## config.mk

```make
export PLATFORM = ihp-sg13g2
export DESIGN_NAME = reg_dest_scoreboard
export DESIGN_NICKNAME = d
export VERILOG_FILES = /design/src/rtl/reg_dest_scoreboard.sv
export SDC_FILE = /design/constraint.sdc
export NUM_CORES = 1
export LEC_CHECK = 0
export ABC_AREA = 1
export BUFFER_PORTS_ARGS = -buffer_cell sg13g2_buf_2
export CORE_UTILIZATION = 50
export CTS_BUF_LIST = sg13g2_buf_2 sg13g2_buf_4 sg13g2_buf_8
export CTS_CLUSTER_SIZE = 8
export DETAILED_ROUTE_END_ITERATION = 8
export PLACE_DENSITY_LB_ADDON = 0.1
export SLEW_MARGIN = 20
export SYNTH_ARGS = -nofsm -noshare
export SYNTH_HDL_FRONTEND = slang
export SYNTH_SLANG_ARGS = --single-unit
```

## constraint.sdc

```tcl
create_clock -name Clk -period 2.8 [get_ports Clk]
set_input_delay 0.42 -clock Clk [delete_from_list [all_inputs] [get_ports Clk]]
set_output_delay 0.42 -clock Clk [all_outputs]
set_load 0.05 [all_outputs]
```

## src/rtl/reg_dest_scoreboard.sv

```systemverilog
// Destination-register scoreboard: tracks in-flight register writes between issue and
// write-back, and stalls issue on RAW hazards or a saturated per-register counter.
module reg_dest_scoreboard #(
  parameter int AW = 5,
  parameter int CW = 2
) (
  input  logic              Clk,
  input  logic              Reset_n,
  input  logic              Flush,
  input  logic              Issue_Valid,
  input  logic              Issue_RegWrite,
  input  logic [AW-1:0]     Issue_Dst,
  input  logic [AW-1:0]     Issue_Rs,
  input  logic [AW-1:0]     Issue_Rt,
  output logic              Stall,
  input  logic              WB_Valid,
  input  logic [AW-1:0]     WB_Dst,
  output logic [2**AW-1:0]  Pending,
  output logic              Error
);

  localparam int NREGS = 2**AW;
  localparam logic [CW-1:0] CMAX = '1;

  logic [CW-1:0]    cnt_p0  [NREGS];
  logic [CW-1:0]    cnt_nxt [NREGS];
  logic [NREGS-1:0] pend_nxt;
  logic [NREGS-1:0] inc_v;
  logic [NREGS-1:0] dec_v;
  logic             err_nxt;
  logic             haz_rs;
  logic             haz_rt;
  logic             full;
  logic             accept;

  // Hazard detection looks only at registered counts; a same-cycle write-back is not bypassed.
  always_comb begin
    haz_rs = (Issue_Rs  != '0) && (cnt_p0[Issue_Rs]  != '0);
    haz_rt = (Issue_Rt  != '0) && (cnt_p0[Issue_Rt]  != '0);
    full   = Issue_RegWrite && (Issue_Dst != '0) && (cnt_p0[Issue_Dst] == CMAX);
    Stall  = Issue_Valid && (haz_rs || haz_rt || full);
    accept = Issue_Valid && !Stall;
  end

  always_comb begin
    inc_v = '0;
    dec_v = '0;
    for (int r = 1; r < NREGS; r++) begin
      inc_v[r] = accept && Issue_RegWrite && (Issue_Dst == AW'(r));
      dec_v[r] = WB_Valid && (WB_Dst == AW'(r)) && (cnt_p0[r] != '0);
    end
  end

  always_comb begin
    cnt_nxt  = cnt_p0;
    pend_nxt = '0;
    err_nxt  = Error;
    cnt_nxt[0] = '0;
    for (int r = 1; r < NREGS; r++) begin
      if (inc_v[r] && !dec_v[r]) begin
        cnt_nxt[r] = cnt_p0[r] + 1'b1;
      end else if (dec_v[r] && !inc_v[r]) begin
        cnt_nxt[r] = cnt_p0[r] - 1'b1;
      end
    end
    // Flush wipes all in-flight state but leaves the sticky error alone.
    if (Flush) begin
      for (int r = 0; r < NREGS; r++) begin
        cnt_nxt[r] = '0;
      end
    end
    for (int r = 0; r < NREGS; r++) begin
      pend_nxt[r] = (cnt_nxt[r] != '0);
    end
    if (WB_Valid && (WB_Dst != '0) && (cnt_p0[WB_Dst] == '0)) begin
      err_nxt = 1'b1;
    end
  end

  // Counter / status register stage
  always_ff @(posedge Clk or negedge Reset_n) begin
    if (!Reset_n) begin
      cnt_p0  <= '{default: '0};
      Pending <= '0;
      Error   <= 1'b0;
    end else begin
      cnt_p0  <= cnt_nxt;
      Pending <= pend_nxt;
      Error   <= err_nxt;
    end
  end

endmodule

```

## ihp-sg13g2_excerpts/config.mk

```make
# Some lines of ihp-sg13g2/config.mk
# The design's config.mk overrides what is set with ?=.
export DONT_USE_CELLS += \
sg13g2_lgcp_1 \
sg13g2_sighold \
sg13g2_slgcp_1 \
sg13g2_dfrbp_2
export MIN_ROUTING_LAYER    ?= Metal2
export MAX_ROUTING_LAYER    ?= Metal5
```

## ihp-sg13g2_excerpts/tech.lef

```lef
# Some lines of ihp-sg13g2/lef/sg13g2_tech.lef
LAYER Metal2
  TYPE ROUTING ;
  DIRECTION VERTICAL ;
  PITCH 0.48 ;
  WIDTH 0.20 ;
END Metal2
LAYER Metal3
  TYPE ROUTING ;
  DIRECTION HORIZONTAL ;
  PITCH 0.42 ;
  WIDTH 0.20 ;
END Metal3
LAYER Metal4
  TYPE ROUTING ;
  DIRECTION VERTICAL ;
  PITCH 0.48 ;
  WIDTH 0.20 ;
END Metal4
LAYER Metal5
  TYPE ROUTING ;
  DIRECTION HORIZONTAL ;
  PITCH 0.42 ;
  WIDTH 0.20 ;
END Metal5
# Some lines of ihp-sg13g2/lef/sg13g2_stdcell.lef
SITE CoreSite
  CLASS CORE ;
  SIZE 0.48 BY 3.78 ;
END CoreSite
```

## ihp-sg13g2_excerpts/setRC.tcl

```tcl
# Some lines of ihp-sg13g2/setRC.tcl
# Resistance in kohm and capacitance in pF, per um of wire. Final timing uses extracted values instead.
set_layer_rc -layer Metal2 -resistance 2.53519E-03 -capacitance 1.69121E-04
set_layer_rc -layer Metal3 -resistance 1.54329E-03 -capacitance 1.82832E-04
set_layer_rc -layer Metal4 -resistance 6.31424E-04 -capacitance 1.66454E-04
set_layer_rc -layer Metal5 -resistance 6.84051E-04 -capacitance 8.57431E-05
set_wire_rc -signal -resistance 2.07259E-03 -capacitance 1.73072E-04
set_wire_rc -clock -resistance 2.48603E-03 -capacitance 1.44812E-04
```

## ihp-sg13g2_excerpts/cells.lib

```liberty
/* Parts of the Liberty data used for synthesis and timing (excerpt, values as in the source).
   Cells: for some kinds of gate, the type with the most total area after synthesis (run 1). Some
   cells of the worst setup path after synthesis (run 1) are included. Delay tables are given for
   some arcs of that path. The other tables are samples, cut to their first index points. Other
   cells, attributes and tables are omitted. */
/* ihp-sg13g2/lib/sg13g2_stdcell_typ_1p20V_25C.lib */
library (sg13g2_stdcell_typ_1p20V_25C) {
  delay_model : table_lookup;
  capacitive_load_unit (1,pf);
  leakage_power_unit : "1pW";
  time_unit : "1ns";
  voltage_unit : "1V";
  nom_temperature : 25;
  nom_voltage : 1.2;
  operating_conditions (sg13g2_stdcell_typ_1p20V_25C) {
    process : 1;
    temperature : 25;
    voltage : 1.2;
  }
  lu_table_template (TIMING_DELAY_7x7ds1) {
    variable_1 : input_net_transition;
    variable_2 : total_output_net_capacitance;
  }
  power_lut_template (passive_POWER_7x1ds1) {
    variable_1 : input_transition_time;
  }
  cell (sg13g2_dfrbpq_1) {
    area : 48.9888;
    cell_leakage_power : 510.516;
    pin (Q) {
      direction : "output";
      function : "IQ";
    }
    pin (CLK) {
      direction : "input";
      capacitance : 0.00276968;
      internal_power () {
        rise_power (passive_POWER_7x1ds1) {
          index_1 ("0.0186, 0.0966, 0.174");
          values ( \
            "0.0110468, 0.0106605, 0.0106869" \
          );
        }
      }
    }
    pin (D) {
      direction : "input";
      capacitance : 0.00141962;
    }
    pin (RESET_B) {
      direction : "input";
      capacitance : 0.00508666;
    }
    ff (IQ,IQN) {
      clear : "RESET_B'";
      clocked_on : "CLK";
      next_state : "D";
    }
  }
  cell (sg13g2_inv_4) {
    area : 10.8864;
    pin (Y) {
      direction : "output";
      function : "!(A)";
      timing () {
        related_pin : "A";
        timing_sense : negative_unate;
        timing_type : combinational;
        cell_fall (TIMING_DELAY_7x7ds1) {
          index_1 ("0.0186, 0.0966, 0.174, 0.3294, 0.6408, 1.263, 2.5074");
          index_2 ("0.001, 0.0936, 0.156, 0.2592, 0.432, 0.72, 1.2");
          values ( \
            "0.0162646, 0.0721143, 0.106943, 0.164463, 0.260761, 0.421334, 0.688736", \
            "0.0319803, 0.117677, 0.155566, 0.214491, 0.310953, 0.471342, 0.73874", \
            "0.0399339, 0.151627, 0.196367, 0.260684, 0.359729, 0.520436, 0.787565", \
            "0.0498548, 0.202455, 0.260076, 0.338028, 0.4494, 0.616963, 0.884761", \
            "0.0632911, 0.277363, 0.355427, 0.458509, 0.59727, 0.791468, 1.07765", \
            "0.0809626, 0.381209, 0.492814, 0.63427, 0.822692, 1.06998, 1.41155", \
            "0.10351, 0.516585, 0.67809, 0.883321, 1.14304, 1.48649, 1.93155" \
          );
        }
      }
    }
    pin (A) {
      direction : "input";
      capacitance : 0.0112211;
    }
  }
  cell (sg13g2_nand2_1) {
    area : 7.2576;
    cell_leakage_power : 81.2456;
    pin (Y) {
      direction : "output";
      function : "!(A*B)";
    }
    pin (A) {
      direction : "input";
      capacitance : 0.00288593;
    }
    pin (B) {
      direction : "input";
      capacitance : 0.00297812;
    }
  }
  cell (sg13g2_nand2_2) {
    area : 10.8864;
    pin (Y) {
      direction : "output";
      function : "!(A*B)";
      timing () {
        related_pin : "B";
        timing_sense : negative_unate;
        timing_type : combinational;
        cell_fall (TIMING_DELAY_7x7ds1) {
          index_1 ("0.0186, 0.0966, 0.174, 0.3294, 0.6408, 1.263, 2.5074");
          index_2 ("0.001, 0.0468, 0.078, 0.1296, 0.216, 0.36, 0.6");
          values ( \
            "0.0335398, 0.133185, 0.199677, 0.309473, 0.493418, 0.799786, 1.31017", \
            "0.0573555, 0.170153, 0.237361, 0.347459, 0.53152, 0.838136, 1.34871", \
            "0.0707263, 0.201703, 0.271956, 0.383336, 0.567648, 0.874229, 1.38559", \
            "0.0874377, 0.253501, 0.332187, 0.450887, 0.638709, 0.946017, 1.45676", \
            "0.109149, 0.33448, 0.431088, 0.567201, 0.771483, 1.08904, 1.60204", \
            "0.141235, 0.454795, 0.580609, 0.752435, 0.993675, 1.34648, 1.8855", \
            "0.190172, 0.620193, 0.797667, 1.02807, 1.33693, 1.76615, 2.37824" \
          );
        }
      }
    }
    pin (A) {
      direction : "input";
      capacitance : 0.00559162;
    }
    pin (B) {
      direction : "input";
      capacitance : 0.00571313;
    }
  }
  cell (sg13g2_nor2_1) {
    area : 7.2576;
    cell_leakage_power : 82.9235;
    pin (Y) {
      direction : "output";
      function : "!(A+B)";
    }
    pin (A) {
      direction : "input";
      capacitance : 0.00304068;
    }
    pin (B) {
      direction : "input";
      capacitance : 0.00291906;
    }
  }
  cell (sg13g2_nor2_2) {
    area : 10.8864;
    pin (Y) {
      direction : "output";
      function : "!(A+B)";
      timing () {
        related_pin : "B";
        timing_sense : negative_unate;
        timing_type : combinational;
        cell_rise (TIMING_DELAY_7x7ds1) {
          index_1 ("0.0186, 0.0966, 0.174, 0.3294, 0.6408, 1.263, 2.5074");
          index_2 ("0.001, 0.0234, 0.039, 0.0648, 0.108, 0.18, 0.3");
          values ( \
            "0.0310609, 0.0993172, 0.144975, 0.219761, 0.344584, 0.552478, 0.899323", \
            "0.0515849, 0.133242, 0.179925, 0.255235, 0.380412, 0.588677, 0.935714", \
            "0.062146, 0.161613, 0.212425, 0.289809, 0.415365, 0.623506, 0.970105", \
            "0.0767924, 0.204997, 0.266687, 0.354271, 0.486423, 0.696637, 1.04305", \
            "0.0960221, 0.26652, 0.346924, 0.456857, 0.612191, 0.839146, 1.19266", \
            "0.121341, 0.34647, 0.454533, 0.599503, 0.797765, 1.07213, 1.46405", \
            "0.153764, 0.45101, 0.594452, 0.790402, 1.05603, 1.41106, 1.90204" \
          );
        }
      }
    }
    pin (A) {
      direction : "input";
      capacitance : 0.00580332;
    }
    pin (B) {
      direction : "input";
      capacitance : 0.00560432;
    }
  }
}
```

Word-level counts from Yosys, hierarchy flattened
Index checks and enable logic that the tools add are counted.
{"block": "classes", "add_sub_neg": 62, "order_cmp": 4, "eq_ne": 63, "mux": 75, "bitwise": 4, "reduce_logical": 299}
{"cell": "1-bit logical AND", "count": 164}
{"cell": "5-bit equality test, second input constant", "count": 32}
{"cell": "2-bit two-way mux", "count": 70}
{"cell": "2-bit nonzero test", "count": 64}
{"cell": "5-bit by 4-bit equality test with 1-bit output, second input constant", "count": 16}
{"cell": "1-bit logical NOT", "count": 63}
{"cell": "2-bit by 1-bit adder with 2-bit output, second input constant", "count": 31}
{"cell": "62-bit two-way mux", "count": 1}
{"cell": "2-bit by 1-bit subtractor with 2-bit output, second input constant", "count": 31}
{"cell": "2-bit binary-select mux with 5-bit select", "count": 4}
{"cell": "5-bit by 3-bit equality test with 1-bit output, second input constant", "count": 8}
{"cell": "6-bit greater-or-equal comparator, second input constant", "count": 4}
{"cell": "5-bit NOT with 6-bit output", "count": 4}
{"cell": "5-bit by 2-bit equality test with 1-bit output, second input constant", "count": 4}
{"cell": "5-bit nonzero test", "count": 4}
{"cell": "5-bit by 1-bit equality test with 1-bit output, second input constant", "count": 2}
{"cell": "2-bit equality test, second input constant", "count": 1}
{"cell": "2-bit logical NOT", "count": 1}
{"cell": "1-bit logical OR", "count": 2}
{"cell": "2-bit nonzero test, first input constant", "count": 1}
{"block": "totals", "reg_bits": 97, "input_bits": 26, "output_inout_bits": 34}

Depth between registers and ports, before layout
Gate-level depths: netlist (run 1).
{"block": "logic_depth", "depth_word": 19, "ltp_mapped": 24, "mapped_depth_nobuf": 21}

Worst setup path before layout (run 1)
OpenSTA, ideal clock, no wires.
{"block": "synth_timing", "path_kind": "input to register", "start": "input Issue_Dst[0]", "end": "register Pending[2]", "setup_ns": 0.119, "arrival_ns": 1.825, "required_ns": 2.681, "slack_ns": 0.856, "path_stages": 23, "n_path_buf": 4, "cell_sequence": "buf_8 buf_16 nand2_2 inv_4 nand2_1 nand2_2 nor2_2 nor2_1 nor2_2 nand2_2 nand2_2 nand2_1 nand3_1 nand3_1 buf_4 nor2_2 buf_8 nand3b_1 nand2_1 nand2_1 nand2_1 nand2_2 nand2_1"}
{"block": "synth_between", "elab_chain_len": 18}
{"item": "start: declaration", "line": "12", "rtl": "input logic [AW-1:0] Issue_Dst,"}
{"item": "5-bit NOT with 6-bit output (implied by the code)", "line": "40", "rtl": "full = Issue_RegWrite && (Issue_Dst != '0) && (cnt_p0[Issue_Dst] == CMAX);"}
{"item": "2-bit binary-select mux with 5-bit select", "line": "40"}
{"item": "2-bit two-way mux (implied by the code) (2 in a row)", "line": "40"}
{"item": "2-bit equality test", "line": "40"}
{"item": "1-bit logical AND", "line": "40"}
{"item": "1-bit logical OR", "line": "41", "rtl": "Stall = Issue_Valid && (haz_rs || haz_rt || full);"}
{"item": "1-bit logical AND", "line": "41"}
{"item": "1-bit logical NOT", "line": "42", "rtl": "accept = Issue_Valid && !Stall;"}
{"item": "[... 2 more ...]"}
{"item": "1-bit logical AND *", "line": "49", "rtl": "inc_v[r] = accept && Issue_RegWrite && (Issue_Dst == AW'(r));"}
{"item": "1-bit logical NOT", "line": "62", "rtl": "end else if (dec_v[r] && !inc_v[r]) begin"}
{"item": "1-bit logical AND", "line": "62"}
{"item": "2-bit two-way mux", "line": "62"}
{"item": "2-bit two-way mux *", "line": "60", "rtl": "if (inc_v[r] && !dec_v[r]) begin"}
{"item": "62-bit two-way mux *", "line": "67", "rtl": "if (Flush) begin"}
{"item": "2-bit nonzero test *", "line": "73", "rtl": "pend_nxt[r] = (cnt_nxt[r] != '0);"}
{"item": "via pend_nxt[2]", "line": "27", "rtl": "logic [NREGS-1:0] pend_nxt;"}
{"item": "end signal: assignment", "line": "88", "rtl": "Pending <= pend_nxt;"}
{"item": "end: declaration", "line": "18", "rtl": "output logic [2**AW-1:0] Pending,"}
The timed path passes the listed nets; every way through them passes the cells marked *. The select of a mux whose other input is x is not followed.
A chain may end at the register's enable or synchronous reset.

Final worst setup path (run 1)
{"block": "layout_timing", "start": "input Issue_Dst[0]", "end": "register Pending[21]"}
Same word-level chain as after synthesis.

Use of the excerpt's cells after synthesis (run 1)
{"cell": "dfrbpq_1", "count": 94, "total_area_um2": 4604.9}
{"cell": "nand2_1", "count": 395, "total_area_um2": 2866.8}
{"cell": "nor2_1", "count": 186, "total_area_um2": 1349.9}
{"cell": "nand2_2", "count": 30, "total_area_um2": 326.6}
{"cell": "nor2_2", "count": 27, "total_area_um2": 293.9}
{"cell": "inv_4", "count": 3, "total_area_um2": 32.7}
{"cell": "other types (21)", "count": 496, "total_area_um2": 4125.9}
{"cell": "total", "count": 1231, "total_area_um2": 13600.7}

Slew, load and delay along the worst setup path after synthesis (run 1)
OpenSTA, ideal clock, no wires.
{"block": "synth_launch", "path_kind": "input to register", "port_arrival_ns": 0.4200}
{"cell": "buf_8", "arc": "A -> X", "edge_in_out": "fall -> fall", "input_slew_ns": 0.0000, "fanout": 4, "output_load_pF": 0.0395, "arc_delay_ns": 0.0677}
{"cell": "buf_16", "arc": "A -> X", "edge_in_out": "fall -> fall", "input_slew_ns": 0.0296, "fanout": 10, "output_load_pF": 0.0337, "arc_delay_ns": 0.0742}
{"cell": "nand2_2", "arc": "A -> Y", "edge_in_out": "fall -> rise", "input_slew_ns": 0.0227, "fanout": 6, "output_load_pF": 0.0297, "arc_delay_ns": 0.0638}
{"cell": "inv_4", "arc": "A -> Y", "edge_in_out": "rise -> fall", "input_slew_ns": 0.0744, "fanout": 6, "output_load_pF": 0.0277, "arc_delay_ns": 0.0498}
{"cell": "nand2_1", "arc": "A -> Y", "edge_in_out": "fall -> rise", "input_slew_ns": 0.0363, "fanout": 1, "output_load_pF": 0.0057, "arc_delay_ns": 0.0419}
{"cell": "nand2_2", "arc": "A -> Y", "edge_in_out": "rise -> fall", "input_slew_ns": 0.0394, "fanout": 1, "output_load_pF": 0.0055, "arc_delay_ns": 0.0437}
{"cell": "nor2_2", "arc": "B -> Y", "edge_in_out": "fall -> rise", "input_slew_ns": 0.0328, "fanout": 1, "output_load_pF": 0.0030, "arc_delay_ns": 0.0411}
{"cell": "nor2_1", "arc": "B -> Y", "edge_in_out": "rise -> fall", "input_slew_ns": 0.0333, "fanout": 1, "output_load_pF": 0.0055, "arc_delay_ns": 0.0372}
{"cell": "nor2_2", "arc": "B -> Y", "edge_in_out": "fall -> rise", "input_slew_ns": 0.0353, "fanout": 1, "output_load_pF": 0.0060, "arc_delay_ns": 0.0512}
{"cell": "nand2_2", "arc": "B -> Y", "edge_in_out": "rise -> fall", "input_slew_ns": 0.0477, "fanout": 1, "output_load_pF": 0.0055, "arc_delay_ns": 0.0527}
{"cell": "nand2_2", "arc": "A -> Y", "edge_in_out": "fall -> rise", "input_slew_ns": 0.0340, "fanout": 1, "output_load_pF": 0.0029, "arc_delay_ns": 0.0271}
{"cell": "nand2_1", "arc": "A -> Y", "edge_in_out": "rise -> fall", "input_slew_ns": 0.0252, "fanout": 1, "output_load_pF": 0.0029, "arc_delay_ns": 0.0402}
{"cell": "nand3_1", "arc": "B -> Y", "edge_in_out": "fall -> rise", "input_slew_ns": 0.0342, "fanout": 2, "output_load_pF": 0.0058, "arc_delay_ns": 0.0495}
{"cell": "nand3_1", "arc": "A -> Y", "edge_in_out": "rise -> fall", "input_slew_ns": 0.0432, "fanout": 1, "output_load_pF": 0.0036, "arc_delay_ns": 0.0679}
{"cell": "buf_4", "arc": "A -> X", "edge_in_out": "fall -> fall", "input_slew_ns": 0.0582, "fanout": 9, "output_load_pF": 0.0307, "arc_delay_ns": 0.1022}
{"cell": "nor2_2", "arc": "B -> Y", "edge_in_out": "fall -> rise", "input_slew_ns": 0.0391, "fanout": 6, "output_load_pF": 0.0291, "arc_delay_ns": 0.1251}
{"cell": "buf_8", "arc": "A -> X", "edge_in_out": "rise -> rise", "input_slew_ns": 0.1375, "fanout": 10, "output_load_pF": 0.0353, "arc_delay_ns": 0.1205}
{"cell": "nand3b_1", "arc": "B -> Y", "edge_in_out": "rise -> fall", "input_slew_ns": 0.0362, "fanout": 4, "output_load_pF": 0.0114, "arc_delay_ns": 0.1261}
{"cell": "nand2_1", "arc": "A -> Y", "edge_in_out": "fall -> rise", "input_slew_ns": 0.1247, "fanout": 1, "output_load_pF": 0.0031, "arc_delay_ns": 0.0563}
{"cell": "nand2_1", "arc": "B -> Y", "edge_in_out": "rise -> fall", "input_slew_ns": 0.0438, "fanout": 1, "output_load_pF": 0.0028, "arc_delay_ns": 0.0510}
{"cell": "nand2_1", "arc": "A -> Y", "edge_in_out": "fall -> rise", "input_slew_ns": 0.0330, "fanout": 1, "output_load_pF": 0.0057, "arc_delay_ns": 0.0409}
{"cell": "nand2_2", "arc": "A -> Y", "edge_in_out": "rise -> fall", "input_slew_ns": 0.0466, "fanout": 2, "output_load_pF": 0.0057, "arc_delay_ns": 0.0462}
{"cell": "nand2_1", "arc": "A -> Y", "edge_in_out": "fall -> rise", "input_slew_ns": 0.0364, "fanout": 1, "output_load_pF": 0.0014, "arc_delay_ns": 0.0288}
{"block": "synth_capture", "arrival_ns": 1.8248, "required_ns": 2.6808, "slack_ns": 0.8560}

==> run metrics, run 1 <==
Die W around 200 um; HP Start Error$_DFFE_PN0P_; total track usage ~11%; largest net degree at the start of global routing 17; setup violators final 0; Row Count 43; top cells by area, synth dfrbpq_1, nand2_1, nor2_1; min Tclk post-route between 2 and 2.5 ns; post-synthesis sequential area ratio between 30% and 40%; Final Max Slew Viols 0; initial DRC count 523; placed cell count around 1300; CTS resizes 0; global route overflow 0; CP max FO 8; Antenna Nets Post-Route 0; Synth cell types 27; clock buffer depth 2; worst r2r dst Pending[21]$_DFF_PN0_; top-count cell post-synth nand2_1; Worst Hold End Error$_DFFE_PN0P_; non-filler cells, final approximately 1300; Clock Latency Late Sink 0.24 ns; Max Cap Viol 0; worst reg2reg path depth 18; Core Region approximately 0.027 mm2; vias about 7700; die area between 0.03 and 0.04 mm2; top cells by count, synth nand2_1, nor2_1, inv_1; worst slew pin tran approximately 0.39 ns; Synth Instances around 1200; syn avg cell area between 10 and 15 um2; setup TNS 0 ns; worst stage delay on the critical path approximately 0.21 ns; Yosys warning total 1; RR Startpoint cnt_p0[48]$_DFF_PN0_; RD Place Congestion ~0.58; status complete, but fails checks; slowest CP cell nand3_1; fin crit share between 80% and 90%; post-DR wirelength/cell about 24 um; Power Density between 200 and 250 mW/mm2; Pwr Total slightly below 0.003 W; fmax about 0.42 GHz; Ports 60; CP endpoint kind flop; cell mode on critical path nand2_1; clock skew after layout around 0.015 ns; share of cells above drive strength 1 between 10% and 20%; post-CTS setup buffers 0; Yosys top cell area share ~34%; # port buffers 58; Worst Hold Depth 1; DRC errors left 0; Critical Path Start Type input pin; Synth Flop Type dfrbpq_1; crit path DAT around 2.5 ns; cell taking the most area after synthesis dfrbpq_1; drt first pass iters 5; sequential cell area about 0.0046 mm2; Yosys reg bits 94; fillers 1672; worst relative slew slack a little over four fifths; Root Buffer buf_8; Worst Path Required between 2 and 3 ns; clock-pin slew on the worst setup and hold paths around 0.03 ns; Peak VDD IR 19000 uV; H-tree depth 4; area of the multi-input gates about 0.0073 mm2; NumNets Final 1330; Post-Syn Nets about 1300; global-route wire length before repair 48500 um; antenna violations before repair 0; pre-CTS WS 0.219 ns; unrepaired setup endpoints after global routing false; Critical Path Start Issue_Dst[0]; TritonCTS clock tree built; Sinks on Clock Net 94; PnR worst setup slack 0.416 ns; vias per inst between 5 and 6; area growth from synthesis to layout 4.80%; Mapped Area 0.0136 mm2; failing checks max-fanout violations; n_diodes 0; final hold viol count 0; Min Hold Slack 0.284 ns; max-fanout violation count 1; WL final 31600 um; vias in the first global route about 7400; Hold Path Class flop to flop; CP Class input pin to flop; Leakage slightly above 800 nW; # Taps 0; total CTS buffers 17; Vert. Die Dim approximately 200 um; r2r setup slk 0.55 ns; hpwl dp 26100 um; worst-path cell chain buf_2 -> buf_1 -> nand2_2 -> inv_4 -> nand2_1 -> nand2_2 -> nor2_2 -> nor2_1 -> nor2_2 -> nand2_2 -> nand2_2 -> nand2_1 -> nand3_1 -> nand3_1 -> nor2_2 -> buf_1 -> nand3_1 -> nand2_1 -> nand2_1 -> nand2_1 -> nand2_1 -> o21ai_1; starting density of the core roughly half; # hold bufs at CTS 0
-- cells by family after synthesis --
family          share of synthesized area [%]
compound gates                           2.87
xor+xnor                                0.747
simple gates                             50.3
buf+inv                                  12.2
other cells                            0.0534
flops                                    33.9
-- worst max-delay path, delay by kind of cell --
| family | cells | cell delay [ns] |
|---|---|---|
| AO/OA/AOI/OAI | 1 | 0.05 |
| buffers and inverters | 4 | 0.56 |
| AND/OR/NAND/NOR | 17 | 1.45 |
-- layout make-up --
class | instances | area share, %
Clock buffer | 17 | 2.81
Timing Repair Buffer | 99 | 5.83
Tie cell | 1 | 0.0509
Inverter | 191 | 7.46
Multi-Input combinational cell | 900 | 51.5
Sequential cell | 94 | 32.3
Clock inverter | 2 | 0.0764
-- metal layers --
| layer | global-route usage, % | wire, um | vias up |
|---|---|---|---|
| Metal1 | - | - | 3928 |
| Metal2 | 25.5 | 15100 | 3481 |
| Metal3 | 17.8 | 14200 | 275 |
| Metal4 | 0.498 | 2220 | 8 |
| Metal5 | 0 | 35 | - |
-- report_power, final --
part / switching [W] / internal, W
clock: 0.000339 / 0.000444
sequential: 0.0000219 / 0.00186
combinational: 0.000213 / 0.0000928
total: 0.000574 / 0.00240
-- worst max path at each step --
stage / end / slack (ns) / cells past startpoint
after global routing: Pending[21]$_DFF_PN0_ / 0.18 / 22
after global placement: Pending[19]$_DFF_PN0_ / 0.27 / 22
after detailed placement: Pending[21]$_DFF_PN0_ / 0.22 / 22
after floorplan: Pending[2]$_DFF_PN0_ / 0.86 / 23
after CTS: Pending[21]$_DFF_PN0_ / 0.47 / 22
final: Pending[21]$_DFF_PN0_ / 0.42 / 22
-- layout by cell type (no fill, tap or decap), types with 2 or more instances in the layout --
master,count
nand2_1,395
nor2_2,27
nor3_1,11
buf_2,62
nand3_1,137
and2_1,7
xor2_1,7
nand3b_1,17
buf_1,37
nand2b_1,27
nand4_1,5
dfrbpq_1,94
o21ai_1,24
inv_4,3
nor4_1,2
inv_2,4
nor2b_1,7
nor2_1,186
buf_8,17
inv_1,186
a21oi_1,16
nand2_2,30
-- flip-flops by register name (all words and copies together), names as in the netlist --
signal / count
cnt_p0: 62
Pending: 31
Error: 1
-- through the flow --
step | cell area (um2) | utilization (%)
after global routing | 14300 | 53.3
after global placement | 13800 | 51.7
after detailed placement | 13800 | 51.7
after floorplan | 13600 | -
final | 14300 | 53.3
after CTS | 14300 | 53.3
Note: power is estimated with default switching activity, not from simulation.
==> run 2, diff against run 1 <==
- CORE_UTILIZATION: 50 -> 40
==> run 2 against run 1 <==
Net effect: the flow still finishes with violations (max-fanout violations); clock power about the same; total power up 0.10%; core utilization is 10 points lower; via count shrank 1.2%; critical path depth shrank 3; clock skew decreased by 0.0090 ns; largest cell class unchanged; largest power group unchanged; die area rose by 20%.
==> run metrics, run 2 (synthesized netlist as in run 1, its figures left out) <==
slowest CP cell nor2_2 (was nand3_1); fin util 42.8% (was 53.3%); Sinks on Clock Net 94 (unchanged); Clock Latency Late Sink 0.24 ns (about the same); Root Buffer buf_8 (unchanged); drt first pass iters 4 (was 5); CTS resizes 0 (unchanged); number of flip-flops in the largest register 62 (unchanged); min Tclk post-route 2.45 ns (was 2.38 ns); Metal4 wire length 1650 um (was 2220 um); post-DR wirelength/cell 25.1 um (was 24.2 um); switching pwr 0.000577 W (was 0.000574 W); final hold viol count 0 (unchanged); Antenna Nets Post-Route 0 (unchanged); RD Place Congestion 0.511 (was 0.575); non-filler cells, final 1307 (was 1304); Detail Route Metal3 WL 15600 um (was 14200 um); global route overflow 0 (unchanged); placed cell count 1288 (was 1285); Power Density 208 mW/mm2 (about the same); area growth from synthesis to layout 4.94% (was 4.80%); share of cells above drive strength 1 10.9% (was 11.0%); DRC errors left 0 (unchanged); Core Region 0.0334 mm2 (was 0.0268 mm2); Int Pwr 0.00240 W (about the same); H-tree depth 4 (unchanged); Hold Path Class flop to flop (unchanged); leading cell type in the layout, fill and taps excluded nand2_1 (unchanged); worst slew pin tran 0.367 ns (was 0.391 ns); # port buffers 58 (unchanged); post-CTS setup buffers 0 (unchanged); Clock Power Share 26.4% (about the same); Top reg by flops cnt_p0 (unchanged); sequential power share 63.2% (was 63.3%); CP Class input pin to flop (unchanged); fin crit share 87.5% (was 85.1%); failing checks max-fanout violations (unchanged); crit path DAT 2.56 ns (was 2.48 ns); Peak VDD IR 4480 uV (was 19000 uV); unrepaired setup endpoints after global routing false (unchanged); antenna violations before repair 0 (unchanged); commonest non-fill, non-tap cells in the layout nand2_1, inv_1, nor2_1 (unchanged); vias per inst 5.82 (was 5.90); setup TNS 0 ns (unchanged); Pwr Total 0.00297 W (about the same); Max Cap Viol 0 (unchanged); n_diodes 0 (unchanged); fmax 0.408 GHz (was 0.419 GHz); largest net degree at the start of global routing 17 (unchanged); Ports 60 (unchanged); Critical Path Start Type input pin (unchanged); Final Max Slew Viols 0 (unchanged); vias 7601 (was 7692); Leakage 1220 nW (was 824 nW); CP endpoint kind flop (unchanged); Die W 219 um (was 200 um); placed standard-cell area 0.0139 mm2 (was 0.0138 mm2); total CTS buffers 17 (unchanged); clock skew after layout 0.00579 ns (was 0.0148 ns); Worst Path Required 2.91 ns (was 2.90 ns); # hold bufs at CTS 0 (unchanged); # Taps 0 (unchanged); die area 0.0481 mm2 (was 0.0400 mm2); starting density of the core 40.8% (was 50.8%); setup violators final 0 (unchanged); cell mode on critical path nand3_1 (was nand2_1); switch share 19.4% (was 19.3%); NumNets Final 1333 (was 1330); status complete, but fails checks (unchanged); Vert. Die Dim 219 um (was 200 um); total track usage 9.20% (was 10.7%); Metal2 wire length 15400 um (was 15100 um); clock buffer depth 2 (unchanged); TritonCTS clock tree built (unchanged); clock-pin slew on the worst setup and hold paths 0.03 ns (about the same); Comb power frac 10.4% (was 10.3%); worst stage delay on the critical path 0.25 ns (was 0.21 ns); worst relative slew slack 85.4% (was 84.4%); global-route wire length before repair 49800 um (was 48500 um); initial DRC count 402 (was 523); biggest regs cnt_p0 (62), Pending (31), Error (1) (unchanged); CP max FO 8 (unchanged); hpwl dp 26900 um (was 26100 um); WL final 32800 um (was 31600 um); Final Cell Area 0.0143 mm2 (about the same); vias in the first global route 7475 (was 7413); worst-path cell chain buf_2 -> buf_1 -> nand2_2 -> inv_4 -> nand3_1 -> nand3_1 -> nor2_1 -> nand2_1 -> nand2_2 -> nand2_1 -> nand3_1 -> nand3_1 -> nor2_2 -> buf_1 -> nand3_1 -> nand2_1 -> nor2_1 -> nand3b_1 -> nand2_1 (was buf_2 -> buf_1 -> nand2_2 -> inv_4 -> nand2_1 -> nand2_2 -> nor2_2 -> nor2_1 -> nor2_2 -> nand2_2 -> nand2_2 -> nand2_1 -> nand3_1 -> nand3_1 -> nor2_2 -> buf_1 -> nand3_1 -> nand2_1 -> nand2_1 -> nand2_1 -> nand2_1 -> o21ai_1); uppermost layer routed Metal5 (unchanged); max-fanout violation count 1 (unchanged); Row Count 48 (was 43)
run 2: cell type report:
type	count	area, um2
Clock buffer	17	401
Clock inverter	2	10.9
Fill cell	2258	19100
Inverter	191	1060
Multi-Input combinational cell	900	7340
Sequential cell	94	4600
Tie cell	1	7.26
Timing Repair Buffer	102	849
run 2: worst max-delay path: cells and delay by family:
kind | cells | cell delay (ns)
AND/OR/NAND/NOR | 15 | 1.56
buffers and inverters | 4 | 0.59
run 2: final timing paths:
path / from / endpoint / slack [ns] / cells after the start
min in group asynchronous: Reset_n / Pending[24]$_DFF_PN0_ / 0.42 / 1
worst max register to register: cnt_p0[17]$_DFF_PN0_ / Pending[30]$_DFF_PN0_ / 0.54 / 17
worst max-delay path: Issue_Dst[0] / Pending[30]$_DFF_PN0_ / 0.35 / 19
worst min-delay path: Error$_DFFE_PN0P_ / Error$_DFFE_PN0P_ / 0.32 / 1
max in group asynchronous: Reset_n / cnt_p0[24]$_DFF_PN0_ / 1.72 / 4
worst min register to register: Error$_DFFE_PN0P_ / Error$_DFFE_PN0P_ / 0.32 / 1
run 2: routing by layer:
metal	vias up	track usage [%]
Metal1	3941	-
Metal2	3447	20.3
Metal3	203	16.2
Metal4	10	0.567
Metal5	-	0.138
run 2: power groups by stage:
stage | Sequential, W | Clock (W) | Combinational, W
floorplan | 0.00192 | 0 | 0.000186
global placement | 0.00190 | 0 | 0.000309
detailed placement | 0.00190 | 0 | 0.000308
CTS | 0.00188 | 0.000807 | 0.000310
global route | 0.00188 | 0.000858 | 0.000343
finish | 0.00188 | 0.000785 | 0.000310
run 2: stage by stage:
stage | hold WS (ns) | setup WS (ns)
global placement | 0.295 | 0.167
finish | 0.317 | 0.350
floorplan | 0.331 | 0.856
detailed placement | 0.293 | 0.122
CTS | 0.310 | 0.376
global route | 0.326 | 0.122
==> run 3, diff against run 2 <==
- PLACE_DENSITY: unset -> 0.66
- PLACE_DENSITY_LB_ADDON: 0.1 -> unset
==> run 3 against run 2 <==
Net effect: the run still ends with max-fanout violations unresolved; hold slack got worse by 0.029 ns; combinational power barely moved; clock power down 1%; critical path depth up 4; total power shrank 0.25%; global-route usage decreased by 0.62 points; first-iteration DRC count up 15%; final cell count decreased by 0.15%; register-to-register slack improved by 0.10 ns; sequential power barely moved; setup slack better by 0.088 ns; largest power group unchanged; highest routed layer unchanged.
==> run metrics, run 3 (synthesized netlist as in run 1, its figures left out) <==
status complete, but fails checks (unchanged); failing checks max-fanout violations (unchanged); crit path DAT 2.48 ns (was 2.56 ns); sequential power share 63.4% (was 63.2%); biggest regs cnt_p0 (62), Pending (31), Error (1) (unchanged); Core Region 0.0334 mm2 (unchanged); TritonCTS clock tree built (unchanged); n_diodes 0 (unchanged); commonest non-fill, non-tap cells in the layout nand2_1, inv_1, nor2_1 (unchanged); Detail Route Metal3 WL 14400 um (was 15600 um); Ports 60 (unchanged); max-fanout violation count 1 (unchanged); switch share 19.2% (was 19.4%); # Taps 0 (unchanged); RD Place Congestion 0.541 (was 0.511); switching pwr 0.000568 W (was 0.000577 W); post-CTS setup buffers 0 (unchanged); antenna violations before repair 0 (unchanged); Metal4 wire length 1920 um (was 1650 um); Hold Path Class flop to flop (unchanged); clock skew after layout 0.00397 ns (was 0.00579 ns); vias 7588 (was 7601); die area 0.0481 mm2 (unchanged); final hold viol count 0 (unchanged); NumNets Final 1331 (was 1333); fillers 2223 (was 2258); number of flip-flops in the largest register 62 (unchanged); Clock Power Share 26.2% (was 26.4%); r2r setup slk 0.64 ns (was 0.54 ns); RR Startpoint cnt_p0[14]$_DFF_PN0_ (was cnt_p0[17]$_DFF_PN0_); worst relative slew slack 83.4% (was 85.4%); min Tclk post-route 2.36 ns (was 2.45 ns); Root Buffer buf_8 (unchanged); Row Count 48 (unchanged); Int Pwr 0.00240 W (about the same); Final Max Slew Viols 0 (unchanged); Worst Hold Depth 1 (unchanged); # port buffers 58 (unchanged); global route overflow 0 (unchanged); Worst Path Required 2.92 ns (was 2.91 ns); area growth from synthesis to layout 4.96% (was 4.94%); WL final 31000 um (was 32800 um); CP Class input pin to flop (unchanged); Top reg by flops cnt_p0 (unchanged); Min Hold Slack 0.288 ns (was 0.317 ns); CP endpoint kind flop (unchanged); share of cells above drive strength 1 11.0% (was 10.9%); total CTS buffers 17 (unchanged); worst reg2reg path depth 19 (was 17); hpwl dp 25400 um (was 26900 um); Comb power frac 10.4% (about the same); H-tree depth 4 (unchanged); vias per inst 5.81 (was 5.82); Critical Path Start Type input pin (unchanged); setup TNS 0 ns (unchanged); DRC errors left 0 (unchanged); leading cell type in the layout, fill and taps excluded nand2_1 (unchanged); total track usage 8.58% (was 9.20%); # hold bufs at CTS 0 (unchanged); Die W 219 um (unchanged); drt first pass iters 5 (was 4); CTS resizes 0 (unchanged); setup violators final 0 (unchanged); Antenna Nets Post-Route 0 (unchanged); clock-pin slew on the worst setup and hold paths 0.03 ns (about the same); worst r2r dst Pending[6]$_DFF_PN0_ (was Pending[30]$_DFF_PN0_); vias in the first global route 7144 (was 7475); unrepaired setup endpoints after global routing false (unchanged); Metal2 wire length 14600 um (was 15400 um); HP Start Error$_DFFE_PN0P_ (unchanged); global-route wire length before repair 46900 um (was 49800 um); Vert. Die Dim 219 um (unchanged); fin crit share 84.3% (was 87.5%); Clock Latency Late Sink 0.24 ns (about the same); Worst Hold End Error$_DFFE_PN0P_ (unchanged); Max Cap Viol 0 (unchanged); worst slew pin tran 0.416 ns (was 0.367 ns); largest net degree at the start of global routing 17 (unchanged); Sinks on Clock Net 94 (unchanged); CP max FO 8 (unchanged); clock buffer depth 2 (unchanged); Power Density 208 mW/mm2 (about the same); starting density of the core 40.8% (unchanged); Leakage 1230 nW (was 1220 nW); Peak VDD IR 16400 uV (was 4480 uV); initial DRC count 463 (was 402); post-DR wirelength/cell 23.8 um (was 25.1 um); fmax 0.423 GHz (was 0.408 GHz)
-- run 3: changes by cell type in the layout (fill, tap and decap cells not counted) --
cell / delta
buf_8: +1
buf_2: +1
buf_1: -4
-- run 3: how the worst max path moves through the flow --
stage                  from              endpoint  slack, ns  cells past startpoint
6_report       Issue_Dst[0]  Pending[6]$_DFF_PN0_       0.44                     23
5_1_grt        Issue_Dst[0]  Pending[6]$_DFF_PN0_       0.27                     21
4_1_cts        Issue_Dst[0]                 Stall       0.50                     16
3_5_place_dp   Issue_Dst[0]  Pending[7]$_DFF_PN0_       0.24                     24
3_3_place_gp   Issue_Dst[0]  Pending[7]$_DFF_PN0_       0.27                     23
2_1_floorplan  Issue_Dst[0]  Pending[2]$_DFF_PN0_       0.86                     23
-- run 3: power by group through the flow --
stage | logic, W | registers, W | clock network, W
6_report | 0.000309 | 0.00188 | 0.000777
5_1_grt | 0.000340 | 0.00188 | 0.000852
4_1_cts | 0.000308 | 0.00188 | 0.000799
3_5_place_dp | 0.000307 | 0.00190 | 0
3_3_place_gp | 0.000304 | 0.00190 | 0
2_1_floorplan | 0.000186 | 0.00192 | 0
-- run 3: worst max-delay path: stages --
cell	delay, ns
buf_2	0.12
buf_1	0.17
nand2_2	0.14
inv_4	0.09
nand2_1	0.07
nand2_2	0.05
nor2_2	0.05
nor2_1	0.05
nor2_2	0.06
nand2_2	0.06
nand2_2	0.03
nand2_1	0.05
nand3_1	0.06
nand3_1	0.17
nor2_2	0.26
buf_8	0.16
buf_2	0.09
nand2_1	0.05
nand2_1	0.08
nand2_1	0.07
nand2_1	0.04
nand3_1	0.09
nand2_1	0.06
-- run 3: through the flow --
stage / setup WS (ns) / cells / utilization, % / instance area (um2) / total power (W)
after floorplan: 0.856 / 1231 / - / 13600 / 0.00210
after global placement: 0.267 / 1286 / 41.6 / 13900 / 0.00220
after detailed placement: 0.242 / 1286 / 41.6 / 13900 / 0.00221
after CTS: 0.497 / 1305 / 42.8 / 14300 / 0.00299
after global routing: 0.267 / 1305 / 42.8 / 14300 / 0.00307
final: 0.438 / 1305 / 42.8 / 14300 / 0.00297
-- run 3: routing by layer --
| layer | track usage (%) | vias to the layer above | part of all wire (%) |
|---|---|---|---|
| Metal5 | 0 | - | 0.077 |
| Metal1 | - | 3943 | - |
| Metal3 | 14.5 | 297 | 46 |
| Metal2 | 20.0 | 3344 | 47 |
| Metal4 | 0.311 | 4 | 6.2 |
-- run 3: area by class of cell --
cell class	count	area, um2	area share (%)
multi-input cells	900	7340	51.4
flip-flops and latches	94	4600	32.3
inverters	191	1060	7.45
repair buffers	100	853	5.97
clock buffers	17	401	2.81
clock inverters	2	10.9	0.0763
tie cells	1	7.26	0.0508
